### config.mk
export PLATFORM = asap7
export DESIGN_NAME = seq_divider
export DESIGN_NICKNAME = d
export VERILOG_FILES = /design/src/rtl/seq_divider.sv
export SDC_FILE = /design/constraint.sdc
export NUM_CORES = 1
export LEC_CHECK = 0
export BUFFER_PORTS_ARGS = -buffer_cell BUFx3_ASAP7_75t_R
export CORE_MARGIN = 1
export CORE_UTILIZATION = 61
export CORNER = BC
export CTS_BUF_LIST = BUFx8_ASAP7_75t_R
export DETAILED_ROUTE_END_ITERATION = 12
export PLACE_DENSITY = 0.93
export SLEW_MARGIN = 25
export SYNTH_ARGS = -nofsm -noshare
export SYNTH_HDL_FRONTEND = slang
export SYNTH_SLANG_ARGS = --single-unit
### constraint.sdc
# times in ps, capacitances in fF
create_clock -name clk -period 420 [get_ports clk]
set_input_delay 21 -clock clk [delete_from_list [all_inputs] [get_ports clk]]
set_output_delay 21 -clock clk [all_outputs]
set_load 1 [all_outputs]
### src/rtl/seq_divider.sv
// Sequential restoring divider: one quotient bit per clock, start/busy/done handshake.
// Results and div_zero hold until the next accepted start.
module seq_divider #(
  parameter int unsigned WIDTH_N = 16,
  parameter int unsigned WIDTH_D = 8
) (
  input  logic               clk,
  input  logic               rst,
  input  logic               start,
  input  logic [WIDTH_N-1:0] dividend,
  input  logic [WIDTH_D-1:0] divisor,
  output logic               busy,
  output logic               done,
  output logic [WIDTH_N-1:0] quotient,
  output logic [WIDTH_D-1:0] remainder,
  output logic               div_zero
);

  localparam int unsigned CW = $clog2(WIDTH_N) + 1;

  typedef enum logic [1:0] {IDLE, CALC, DONE} state_t;

  state_t             state, state_n;
  logic [CW-1:0]      count, count_n;
  logic [WIDTH_D:0]   p, p_n;
  logic [WIDTH_N-1:0] q, q_n;
  logic [WIDTH_D-1:0] dvsr, dvsr_n;
  logic               busy_n, done_n, div_zero_n;
  logic [WIDTH_N-1:0] quotient_n;
  logic [WIDTH_D-1:0] remainder_n;

  logic [WIDTH_D:0]   p_shift, p_step;
  logic [WIDTH_N-1:0] q_step;
  logic               ge;

  // One restoring step on the current partial remainder and shift register
  always_comb begin
    p_shift = {p[WIDTH_D-1:0], q[WIDTH_N-1]};
    ge      = (p_shift >= {1'b0, dvsr});
    p_step  = ge ? (p_shift - {1'b0, dvsr}) : p_shift;
    q_step  = (q << 1) | WIDTH_N'(ge);
  end

  always_comb begin
    state_n     = state;
    count_n     = count;
    p_n         = p;
    q_n         = q;
    dvsr_n      = dvsr;
    quotient_n  = quotient;
    remainder_n = remainder;
    div_zero_n  = div_zero;
    case (state)
      IDLE: begin
        if (start) begin
          dvsr_n     = divisor;
          q_n        = dividend;
          p_n        = '0;
          count_n    = '0;
          div_zero_n = 1'b0;
          if (divisor == '0) begin
            state_n     = DONE;
            quotient_n  = '1;
            remainder_n = '0;
            div_zero_n  = 1'b1;
          end else begin
            state_n = CALC;
          end
        end
      end
      CALC: begin
        p_n     = p_step;
        q_n     = q_step;
        count_n = count + CW'(1);
        if (count == CW'(WIDTH_N - 1)) begin
          state_n     = DONE;
          quotient_n  = q_step;
          remainder_n = p_step[WIDTH_D-1:0];
        end
      end
      DONE:    state_n = IDLE;
      default: state_n = IDLE;
    endcase
    busy_n = (state_n != IDLE);
    done_n = (state_n == DONE);
  end

  always_ff @(posedge clk or posedge rst) begin
    if (rst) begin
      state     <= IDLE;
      count     <= '0;
      p         <= '0;
      q         <= '0;
      dvsr      <= '0;
      busy      <= 1'b0;
      done      <= 1'b0;
      quotient  <= '0;
      remainder <= '0;
      div_zero  <= 1'b0;
    end else begin
      state     <= state_n;
      count     <= count_n;
      p         <= p_n;
      q         <= q_n;
      dvsr      <= dvsr_n;
      busy      <= busy_n;
      done      <= done_n;
      quotient  <= quotient_n;
      remainder <= remainder_n;
      div_zero  <= div_zero_n;
    end
  end

endmodule

==> results of run 1 <==
==> cells in the mapped netlist, drive strengths merged (2+ instances only) <==
cell type  number  area (µm²)
INV            61        2.80
DFFASRHQN      65        24.6
OAI22           3       0.437
OR3             8       0.729
XNOR2           9        1.44
OAI21           5       0.583
XOR2            2       0.321
AOI21          18        2.10
AND3           48        4.20
OR2             7       0.612
AO21           30        2.62
NAND2          12        1.05
AO31            2       0.467
NOR2           15        1.31
OA21           24        2.45
BUF            21        2.11
AND4            3       0.306
AO32            4       0.467
AND2           10       0.933
OR4             4       0.408
AO22            4       0.525
AO211           2       0.467
OA211           5       0.583
AO221           5       0.729
==> area by class of cell <==
class	count	area [µm²]	area share (%)
clock inverter	7	0.467	0.734
timing repair buffer	59	5.09	8.00
tap	68	1.98	3.12
tie	65	2.84	4.47
clock buffer	9	1.57	2.48
sequential	65	24.6	38.7
inverter	61	2.81	4.42
multi-input combinational	229	24.2	38.0
==> cells in the final DEF (no fill, tap or decap), types with 2 or more instances in the layout <==
cell,n
OA211x2_ASAP7_75t_R,5
OA21x2_ASAP7_75t_R,24
AND3x1_ASAP7_75t_R,48
OAI21x1_ASAP7_75t_R,5
NOR2x1_ASAP7_75t_R,15
XNOR2x2_ASAP7_75t_R,9
AO32x1_ASAP7_75t_R,4
INVx1_ASAP7_75t_R,59
XOR2x2_ASAP7_75t_R,2
DFFASRHQNx1_ASAP7_75t_R,65
AO211x2_ASAP7_75t_R,2
AO221x1_ASAP7_75t_R,5
OR3x2_ASAP7_75t_R,2
INVx4_ASAP7_75t_R,2
OR3x1_ASAP7_75t_R,6
AO22x1_ASAP7_75t_R,4
AOI21x1_ASAP7_75t_R,18
AND4x1_ASAP7_75t_R,3
OR2x2_ASAP7_75t_R,7
AO31x2_ASAP7_75t_R,2
OAI22x1_ASAP7_75t_R,3
NAND2x1_ASAP7_75t_R,12
BUFx3_ASAP7_75t_R,54
AO21x1_ASAP7_75t_R,30
INVx2_ASAP7_75t_R,4
BUFx8_ASAP7_75t_R,9
AND2x2_ASAP7_75t_R,9
TIEHIx1_ASAP7_75t_R,65
OR4x1_ASAP7_75t_R,4
BUFx2_ASAP7_75t_R,5
==> metrics by stage <==
step / instance area, µm² / hold WS, ps / power [µW] / util (%)
floorplan: 56.6 / 25.9 / 1150 / -
global placement: 61.2 / 37.2 / 1240 / 71.4
detailed placement: 61.2 / 37.3 / 1260 / 71.4
CTS: 63.6 / 4.99 / 1450 / 74.2
global route: 63.6 / 4.32 / 1500 / 74.2
finish: 63.6 / 5.18 / 1460 / 74.2
==> power groups by stage <==
stage,Clock (µW),Combinational [µW],Sequential [µW]
2_1_floorplan,0,662,484
6_report,194,762,501
3_3_place_gp,0,743,501
5_1_grt,203,794,508
4_1_cts,195,760,499
3_5_place_dp,0,756,504
==> flip-flops by register name (all words and copies together) (netlist names), 5 cells and up <==
register,count
dvsr,8
count,5
remainder,8
quotient,16
q,16
p,8
==> worst max-delay path: stages, from the launching register on <==
cell and delay, ps:
DFFASRHQNx1_ASAP7_75t_R 38, BUFx3_ASAP7_75t_R 35, INVx1_ASAP7_75t_R 28, NAND2x1_ASAP7_75t_R 33, OR4x1_ASAP7_75t_R 53, AND2x4_ASAP7_75t_R 36, INVx6_ASAP7_75t_R 20, AND4x1_ASAP7_75t_R 26
OR3x1_ASAP7_75t_R 12
==> final timing paths <==
kind,start,to,cells past startpoint
max,state[0],remainder[3],8
min,divisor[1],dvsr[1],3
max reg2reg,state[0],remainder[3],8
min reg2reg,quotient[10],quotient[10],1
max in group asynchronous,rst,p[3],2
min in group asynchronous,rst,quotient[4],2
==> per-layer routing <==
metal	vias up	routed length (µm)	track usage, %
M7	-	0	0
M6	0	0	0
M5	0	35	3.34
M4	42	143	2.91
M3	318	507	20.7
M2	2087	318	22.8
M1	1434	-	-
==> logic make-up (layout without fill, tap and decap cells) <==
family	after synthesis	in the layout	synth area share [%]
AND/OR/NAND/NOR	110	110	18.5
adder cells (fa/ha/maj)	2	2	0.623
other	1	65	0.0813
flip-flops	65	65	45.8
AO/OA/AOI/OAI	106	106	22.6
buffers and inverters	82	136	9.14
XOR/XNOR	11	11	3.28
==> what timing repair did <==
action,CTS,global route
setup endpoints to repair,0,0
hold buffers,5,0
hold endpoints to repair,5,0
resized for setup,0,0
==> metrics, run 1 <==
post-CTS clock slew at the launch and capture registers of the worst setup and hold paths=11 ps; highest net fanout along the worst path=29; proportion of synthesized flip-flops having asynchronous set or reset=between 90% and 100%; worst slew margin relative to its limit=between 30% and 40%; final layout net count=518; startpoint types=flop; synthesized instance count=377; number of distinct standard cells referenced by the synthesized netlist=between 40 and 50; Fmax=~3200 MHz; residual antenna-violating net count after detailed routing=0; total congestion overflow=0; wire length of the first global-routing pass=1.66 mm; placeable core region=85.8 µm²; Data required, critical path=446 ps; Data arrival, critical path=335 ps; category of the critical setup timing path=flop to flop; total of warnings raised by yosys=1; IR drop worst, VDD=~0.0067 V; mean area per synthesized cell=approximately 0.14 µm²; worst reg-to-reg setup slack=111 ps; Sw Ratio=~38%; clock root buffer=BUFx8_ASAP7_75t_R; top_reg_cell synth=DFFASRHQNx1_ASAP7_75t_R; final worst-path cycle share=around three quarters; sum of net half-perimeters after detailed placement=740 µm; final cell count without fillers=between 500 and 600; DRC violation total after the first TritonRoute iteration=roughly 160; crit path time final=around 310 ps; largest net degree at the start of global routing=66; number of hold violations in the final report=0; Post-Route Setup TNS=0 ps; DRC violations left=0; status=completed; final worst slack=between 100 and 150 ps; total wire length=about 1 mm; combinational fraction of design power=52.3%; Filler cells=436; area overhead of the layout relative to synthesis=18.2%; count of state elements after synthesis=65; Hold/Removal Path Class=input port to flop; total number of clock tree sinks=65; unrepaired setup endpoints after global routing=no; proportion of power drawn by flip-flops and latches=34.4%; post-synth design cell area=roughly 54 µm²; final-report setup violation count=0; reported leakage power=0.0324 µW; total net switching power=around 550 µW; power per standard cell area=about 23000 nW/µm²; DRT Pass-1 Iters=4; DP Cell Count=542; slew at the pin closest to its max-slew limit=221 ps; final count of pins violating max slew=0; Die X=between 10 and 15 µm; global placement routability congestion=0.561; sequential area share after synthesis=approximately 46%; initial standard-cell utilization of the core=a little over three fifths; Int Power=a little over 900 µW; sort of element at the end of the critical path=flop; Clk Latency, worst-skew pair=41 ps; CTS H-tree lvls=3; count of port buffers added during placement=53; Global Route Usage Sum=approximately a tenth; via count of the routed design=3881; Std-Cell Rows=34; portion of total power attributed to the clock network=13.3%; worst-case setup slack after placement=between 100 and 150 ps; buffer count from post-CTS setup fixing=0; maximum clock skew at final layout=2.83 ps; clock tree from TritonCTS=built; clock buffer count from CTS=9; die height=between 10 and 15 µm; WL/cell=between 1.5 and 2 µm; via count of the first global-routing pass=3624; ratio of cells with drive above 1 in the final layout=29.1%; die area=between 100 and 150 µm²; Longest Clk Path Bufs=2; number of max-cap violations=0; via/cell ratio=6.89; number of antenna diodes=0; count of boundary I/O pins=54
Power figures use the tool's default switching activity.
==> inputs of run 2 (changes only) <==
Settings changed: CORE_UTILIZATION 61 to 54, PLACE_DENSITY 0.93 to 0.88.
Clock period 420 ps to 279 ps, I/O delays scaled along.
==> metrics, run 2 (same netlist as run 1, synthesis figures left out) <==
status=completed; Hold/Removal Path Class=input port to flop; area overhead of the layout relative to synthesis=21.4%; placeable core region=slightly below 100 µm²; global placement routability congestion=between 0.5 and 0.6; number of antenna diodes=0; Fmax=just under 4000 MHz; final worst-path cycle share=between 90% and 100%; via count of the routed design=3873; wire length of the first global-routing pass=~1.7 mm; final layout net count=between 500 and 600; final count of pins violating max slew=0; via/cell ratio=about 6.7; Longest Clk Path Bufs=2; Die X=12.0 µm; slew at the pin closest to its max-slew limit=between 200 and 250 ps; crit path time final=256 ps; die height=about 12 µm; number of hold violations in the final report=0; initial standard-cell utilization of the core=55.7%; WL M2=~360 µm; total congestion overflow=0; worst slew margin relative to its limit=just under 30%; number of gates given a new drive strength after cts=0; startpoint types=flop; uppermost routed layer=M5; buffer count from post-CTS setup fixing=0; category of the critical setup timing path=flop to flop; clock buffer count from CTS=9; die area=around 140 µm²; wire length on M4=around 120 µm; Data required, critical path=306 ps; Data arrival, critical path=about 280 ps; biggest regs=q (16), quotient (16); Clk Latency, worst-skew pair=between 40 and 50 ps; final-report setup violation count=0; ratio of cells with drive above 1 in the final layout=around 31%; DRC violation total after the first TritonRoute iteration=108; IR drop worst, VDD=0.00912 V; final total power=approximately 2200 µW; post-layout util=between 60% and 70%; count of port buffers added during placement=53; CTS H-tree lvls=3; WL/cell=about 1.8 µm; clock tree from TritonCTS=built; highest net fanout along the worst path=25; total wire length=~1.0 mm; sort of element at the end of the critical path=flop; via count of the first global-routing pass=roughly 3500; sum of net half-perimeters after detailed placement=754 µm; reported leakage power=between 0.03 and 0.04 µW; DRT Pass-1 Iters=4; Global Route Usage Sum=just under 9%; top library cells by usage in the layout, fill and taps aside=65 x DFFASRHQNx1_ASAP7_75t_R, 65 x TIEHIx1_ASAP7_75t_R, 59 x BUFx3_ASAP7_75t_R, 57 x INVx1_ASAP7_75t_R, 48 x AND3x1_ASAP7_75t_R; unrepaired setup endpoints after global routing=no; largest net degree at the start of global routing=66; number of max-cap violations=0; # hold bufs at CTS=13; post-CTS clock slew at the launch and capture registers of the worst setup and hold paths=around 13 ps; M3 wirelength from detailed routing=506 µm; Std-Cell Rows=36; count of boundary I/O pins=54; total number of clock tree sinks=65; residual antenna-violating net count after detailed routing=0; clock root buffer=BUFx8_ASAP7_75t_R; power per standard cell area=about 34000 nW/µm²; Post-Route Setup TNS=0 ps; maximum clock skew at final layout=2.67 ps; DRC violations left=0
## run 2: metrics by stage
| step | instance area [µm²] | hold WS, ps | setup slack (ps) | instances |
|---|---|---|---|---|
| 2_1_floorplan | 56.6 | 18.8 | 58.7 | 441 |
| 3_3_place_gp | 61.7 | 30.1 | 38.9 | 551 |
| 3_5_place_dp | 61.7 | 30.3 | 34.0 | 551 |
| 4_1_cts | 65.3 | 1.11 | 32.0 | 580 |
| 5_1_grt | 65.3 | 0.846 | 19.9 | 580 |
| 6_report | 65.3 | 1.54 | 22.7 | 580 |
## run 2: layout make-up
cell class                 count  area [µm²]
multi-input combinational    229        24.2
sequential                    65        24.6
clock inverter                 7        1.04
tie                           65        2.84
inverter                      61        2.81
fill                         461        31.3
timing repair buffer          72        6.11
clock buffer                   9        1.57
tap                           72        2.10
## run 2: path summary, 6_finish.rpt
check                                  from      endpoint  slack [ps]  cells after the start
min in group asynchronous               rst   quotient[3]          11                      2
max in group asynchronous               rst  remainder[0]         211                      2
worst max register to register     count[1]  remainder[6]          23                      6
worst min register to register  quotient[4]   quotient[4]          40                      1
worst min-delay path            dividend[0]          q[0]           2                      3
worst max-delay path               count[1]  remainder[6]          23                      6
## run 2: routing by layer
layer	GRT usage (%)	vias to the layer above
M5	3.40	0
M7	0	-
M3	17.0	277
M2	20.4	2096
M6	0	0
M4	1.85	40
M1	-	1460
## run 2: where the power goes
part           internal [µW]  total [µW]  switching [µW]
clock network            162         315             153
logic                    635        1170             536
registers                587         746             159
## run 2: worst max-delay path: stages (launching register included)
cell and delay [ps]:
DFFASRHQNx1_ASAP7_75t_R 58, OR3x1_ASAP7_75t_R 30, OR4x1_ASAP7_75t_R 45, AND2x4_ASAP7_75t_R 31
INVx6_ASAP7_75t_R 23, AND4x1_ASAP7_75t_R 25, OR3x1_ASAP7_75t_R 13
==> inputs of run 3 (changes only) <==
Settings changed: CORE_MARGIN 1 to 0.5.
==> metrics, run 3 (same netlist as run 1, synthesis figures left out) <==
status=completed; routing usage on M3=a little over a fifth; global-route M2 utilization=between 20% and 30%; Die X=roughly 11 µm; Global Route Usage Sum=between 10% and 20%; Clk Latency, worst-skew pair=40 ps; clock tree from TritonCTS=built; buffer count from post-CTS setup fixing=0; Worst R2R Path Depth=6; highest net fanout along the worst path=25; DRT Pass-1 Iters=4; worst-path cell chain=OR3x1 -> OR4x1 -> AND2x4 -> INVx6 -> AND4x1 -> OR3x1; largest net degree at the start of global routing=66; residual antenna-violating net count after detailed routing=0; DRC violation total after the first TritonRoute iteration=approximately 160; total congestion overflow=0; category of the critical setup timing path=flop to flop; Most Crowded Layer GR=M2; final count of pins violating max slew=0; number of hold violations in the final report=0; delay of the slowest cell on the worst path=~58 ps; sort of element at the end of the critical path=flop; final design instance area without fill=64.8 µm²; endpoint of the worst-slack reg-to-reg timing path=remainder[6]; worst-case setup slack after placement=34.5 ps; Hold/Removal Path Class=input port to flop; clock buffer count from CTS=9; final total power=2220 µW; initial standard-cell utilization of the core=55.7%; DRC violations left=0; Critical Path Sink=remainder[6]; sum of net half-perimeters after detailed placement=734 µm; biggest regs=q (16), quotient (16); reported leakage power=approximately 0.033 µW; maximum clock skew at final layout=around 2.5 ps; unrepaired setup endpoints after global routing=no; worst reg2reg startpoint=count[1]; number of gates given a new drive strength after cts=0; power per standard cell area=around 34000 nW/µm²; worst reg-to-reg setup slack=approximately 27 ps; Longest Clk Path Bufs=2; total placed instance area=slightly above 60 µm²; via/cell ratio=slightly below 7; Data required, critical path=305 ps; Fmax=between 3000 and 4000 MHz; clock root buffer=BUFx8_ASAP7_75t_R; wire length of the first global-routing pass=~1.7 mm; final worst-path cycle share=90.2%; total number of clock tree sinks=between 60 and 70; post-layout util=67.1%; WL/cell=approximately 1.7 µm; count of port buffers added during placement=53; final layout net count=~530; post-CTS clock slew at the launch and capture registers of the worst setup and hold paths=approximately 12 ps; Std-Cell Rows=36; count of boundary I/O pins=between 50 and 60; number of antenna diodes=0; most common cell type on the critical path=OR3x1_ASAP7_75t_R; IR drop worst, VDD=~0.0098 V; number of max-cap violations=0; GR Layer Usage M4=about 2.5%; WL M2=~350 µm; worst slew margin relative to its limit=between 20% and 30%; via count of the first global-routing pass=3564; final-report setup violation count=0; via count of the routed design=approximately 3900; slew at the pin closest to its max-slew limit=roughly 230 ps; die area=approximately 120 µm²; Data arrival, critical path=between 200 and 300 ps; total wire length=around 1.0 mm; area overhead of the layout relative to synthesis=20.5%; CTS H-tree lvls=3; cell at the slowest stage of the critical path=DFFASRHQNx1_ASAP7_75t_R; die height=approximately 11 µm; critical path launch point=count[1]; top library cells by usage in the layout, fill and taps aside=65 x DFFASRHQNx1_ASAP7_75t_R, 65 x TIEHIx1_ASAP7_75t_R, 59 x BUFx3_ASAP7_75t_R, 57 x INVx1_ASAP7_75t_R, 48 x AND3x1_ASAP7_75t_R; wire length on M4=roughly 120 µm; final worst slack=27.4 ps; crit path time final=around 250 ps; ratio of cells with drive above 1 in the final layout=a little under a third; M3 wirelength from detailed routing=508 µm; global placement routability congestion=between 0.5 and 0.6; startpoint types=flop; Post-Route Setup TNS=0 ps; placeable core region=a little under 100 µm²
run 3: changes by cell type in the layout (fill, tap and decap cells not counted):
cell                      change
INVx4_ASAP7_75t_R             +3
CKINVDCx5p33_ASAP7_75t_R      -2
INVx2_ASAP7_75t_R             +1
INVx3_ASAP7_75t_R             -1
INVx5_ASAP7_75t_R             -1
run 3: timing repair:
| action | in CTS | in global routing |
|---|---|---|
| endpoints found under the hold margin | 9 | 0 |
| endpoints found under the setup margin | 0 | 0 |
| hold buffers | 13 | 0 |
run 3: per-layer routing:
metal / vias up / share of wire (%)
M2: 2133 / 35
M3: 307 / 50
M6: 0 / 0
M4: 39 / 12
M7: - / 0
M5: 0 / 3.1
M1: 1460 / -
run 3: area by class of cell:
class | count | area (µm²)
clock buffers | 9 | 1.57
clock inverters | 7 | 0.539
fillers | 487 | 31.8
inverters | 61 | 2.81
multi-input cells | 229 | 24.2
flip-flops and latches | 65 | 24.6
well taps | 72 | 2.10
tie cells | 65 | 2.84
repair buffers | 72 | 6.11
run 3: how the worst min path moves through the flow:
| stage | start | to | slack, ps | cells after the start |
|---|---|---|---|---|
| after CTS | dividend[0] | q[0] | 1 | 3 |
| after floorplan | divisor[6] | dvsr[6] | 19 | 1 |
| after global routing | dividend[0] | q[0] | 0.5 | 3 |
| final | dividend[0] | q[0] | 0.9 | 3 |
| after detailed placement | divisor[5] | dvsr[5] | 30 | 2 |
| after global placement | divisor[4] | dvsr[4] | 30 | 2 |
run 3: worst max-delay path, delay by kind of cell, from the launching register on:
kind          cells  cell delay, ps
buf+inv           1              21
simple gates      5             152
flops             1              58
run 3: stage by stage:
step,hold slack [ps],instances
6_report,0.863,580
3_5_place_dp,30.2,551
2_1_floorplan,18.8,441
4_1_cts,1.21,580
3_3_place_gp,30.1,551
5_1_grt,0.492,580
run 3: report_power, final:
group / total [µW] / switching (µW) / internal (µW)
clock: 303 / 145 / 158
combinational: 1170 / 533 / 635
sequential: 745 / 158 / 587
total: 2220 / 836 / 1380
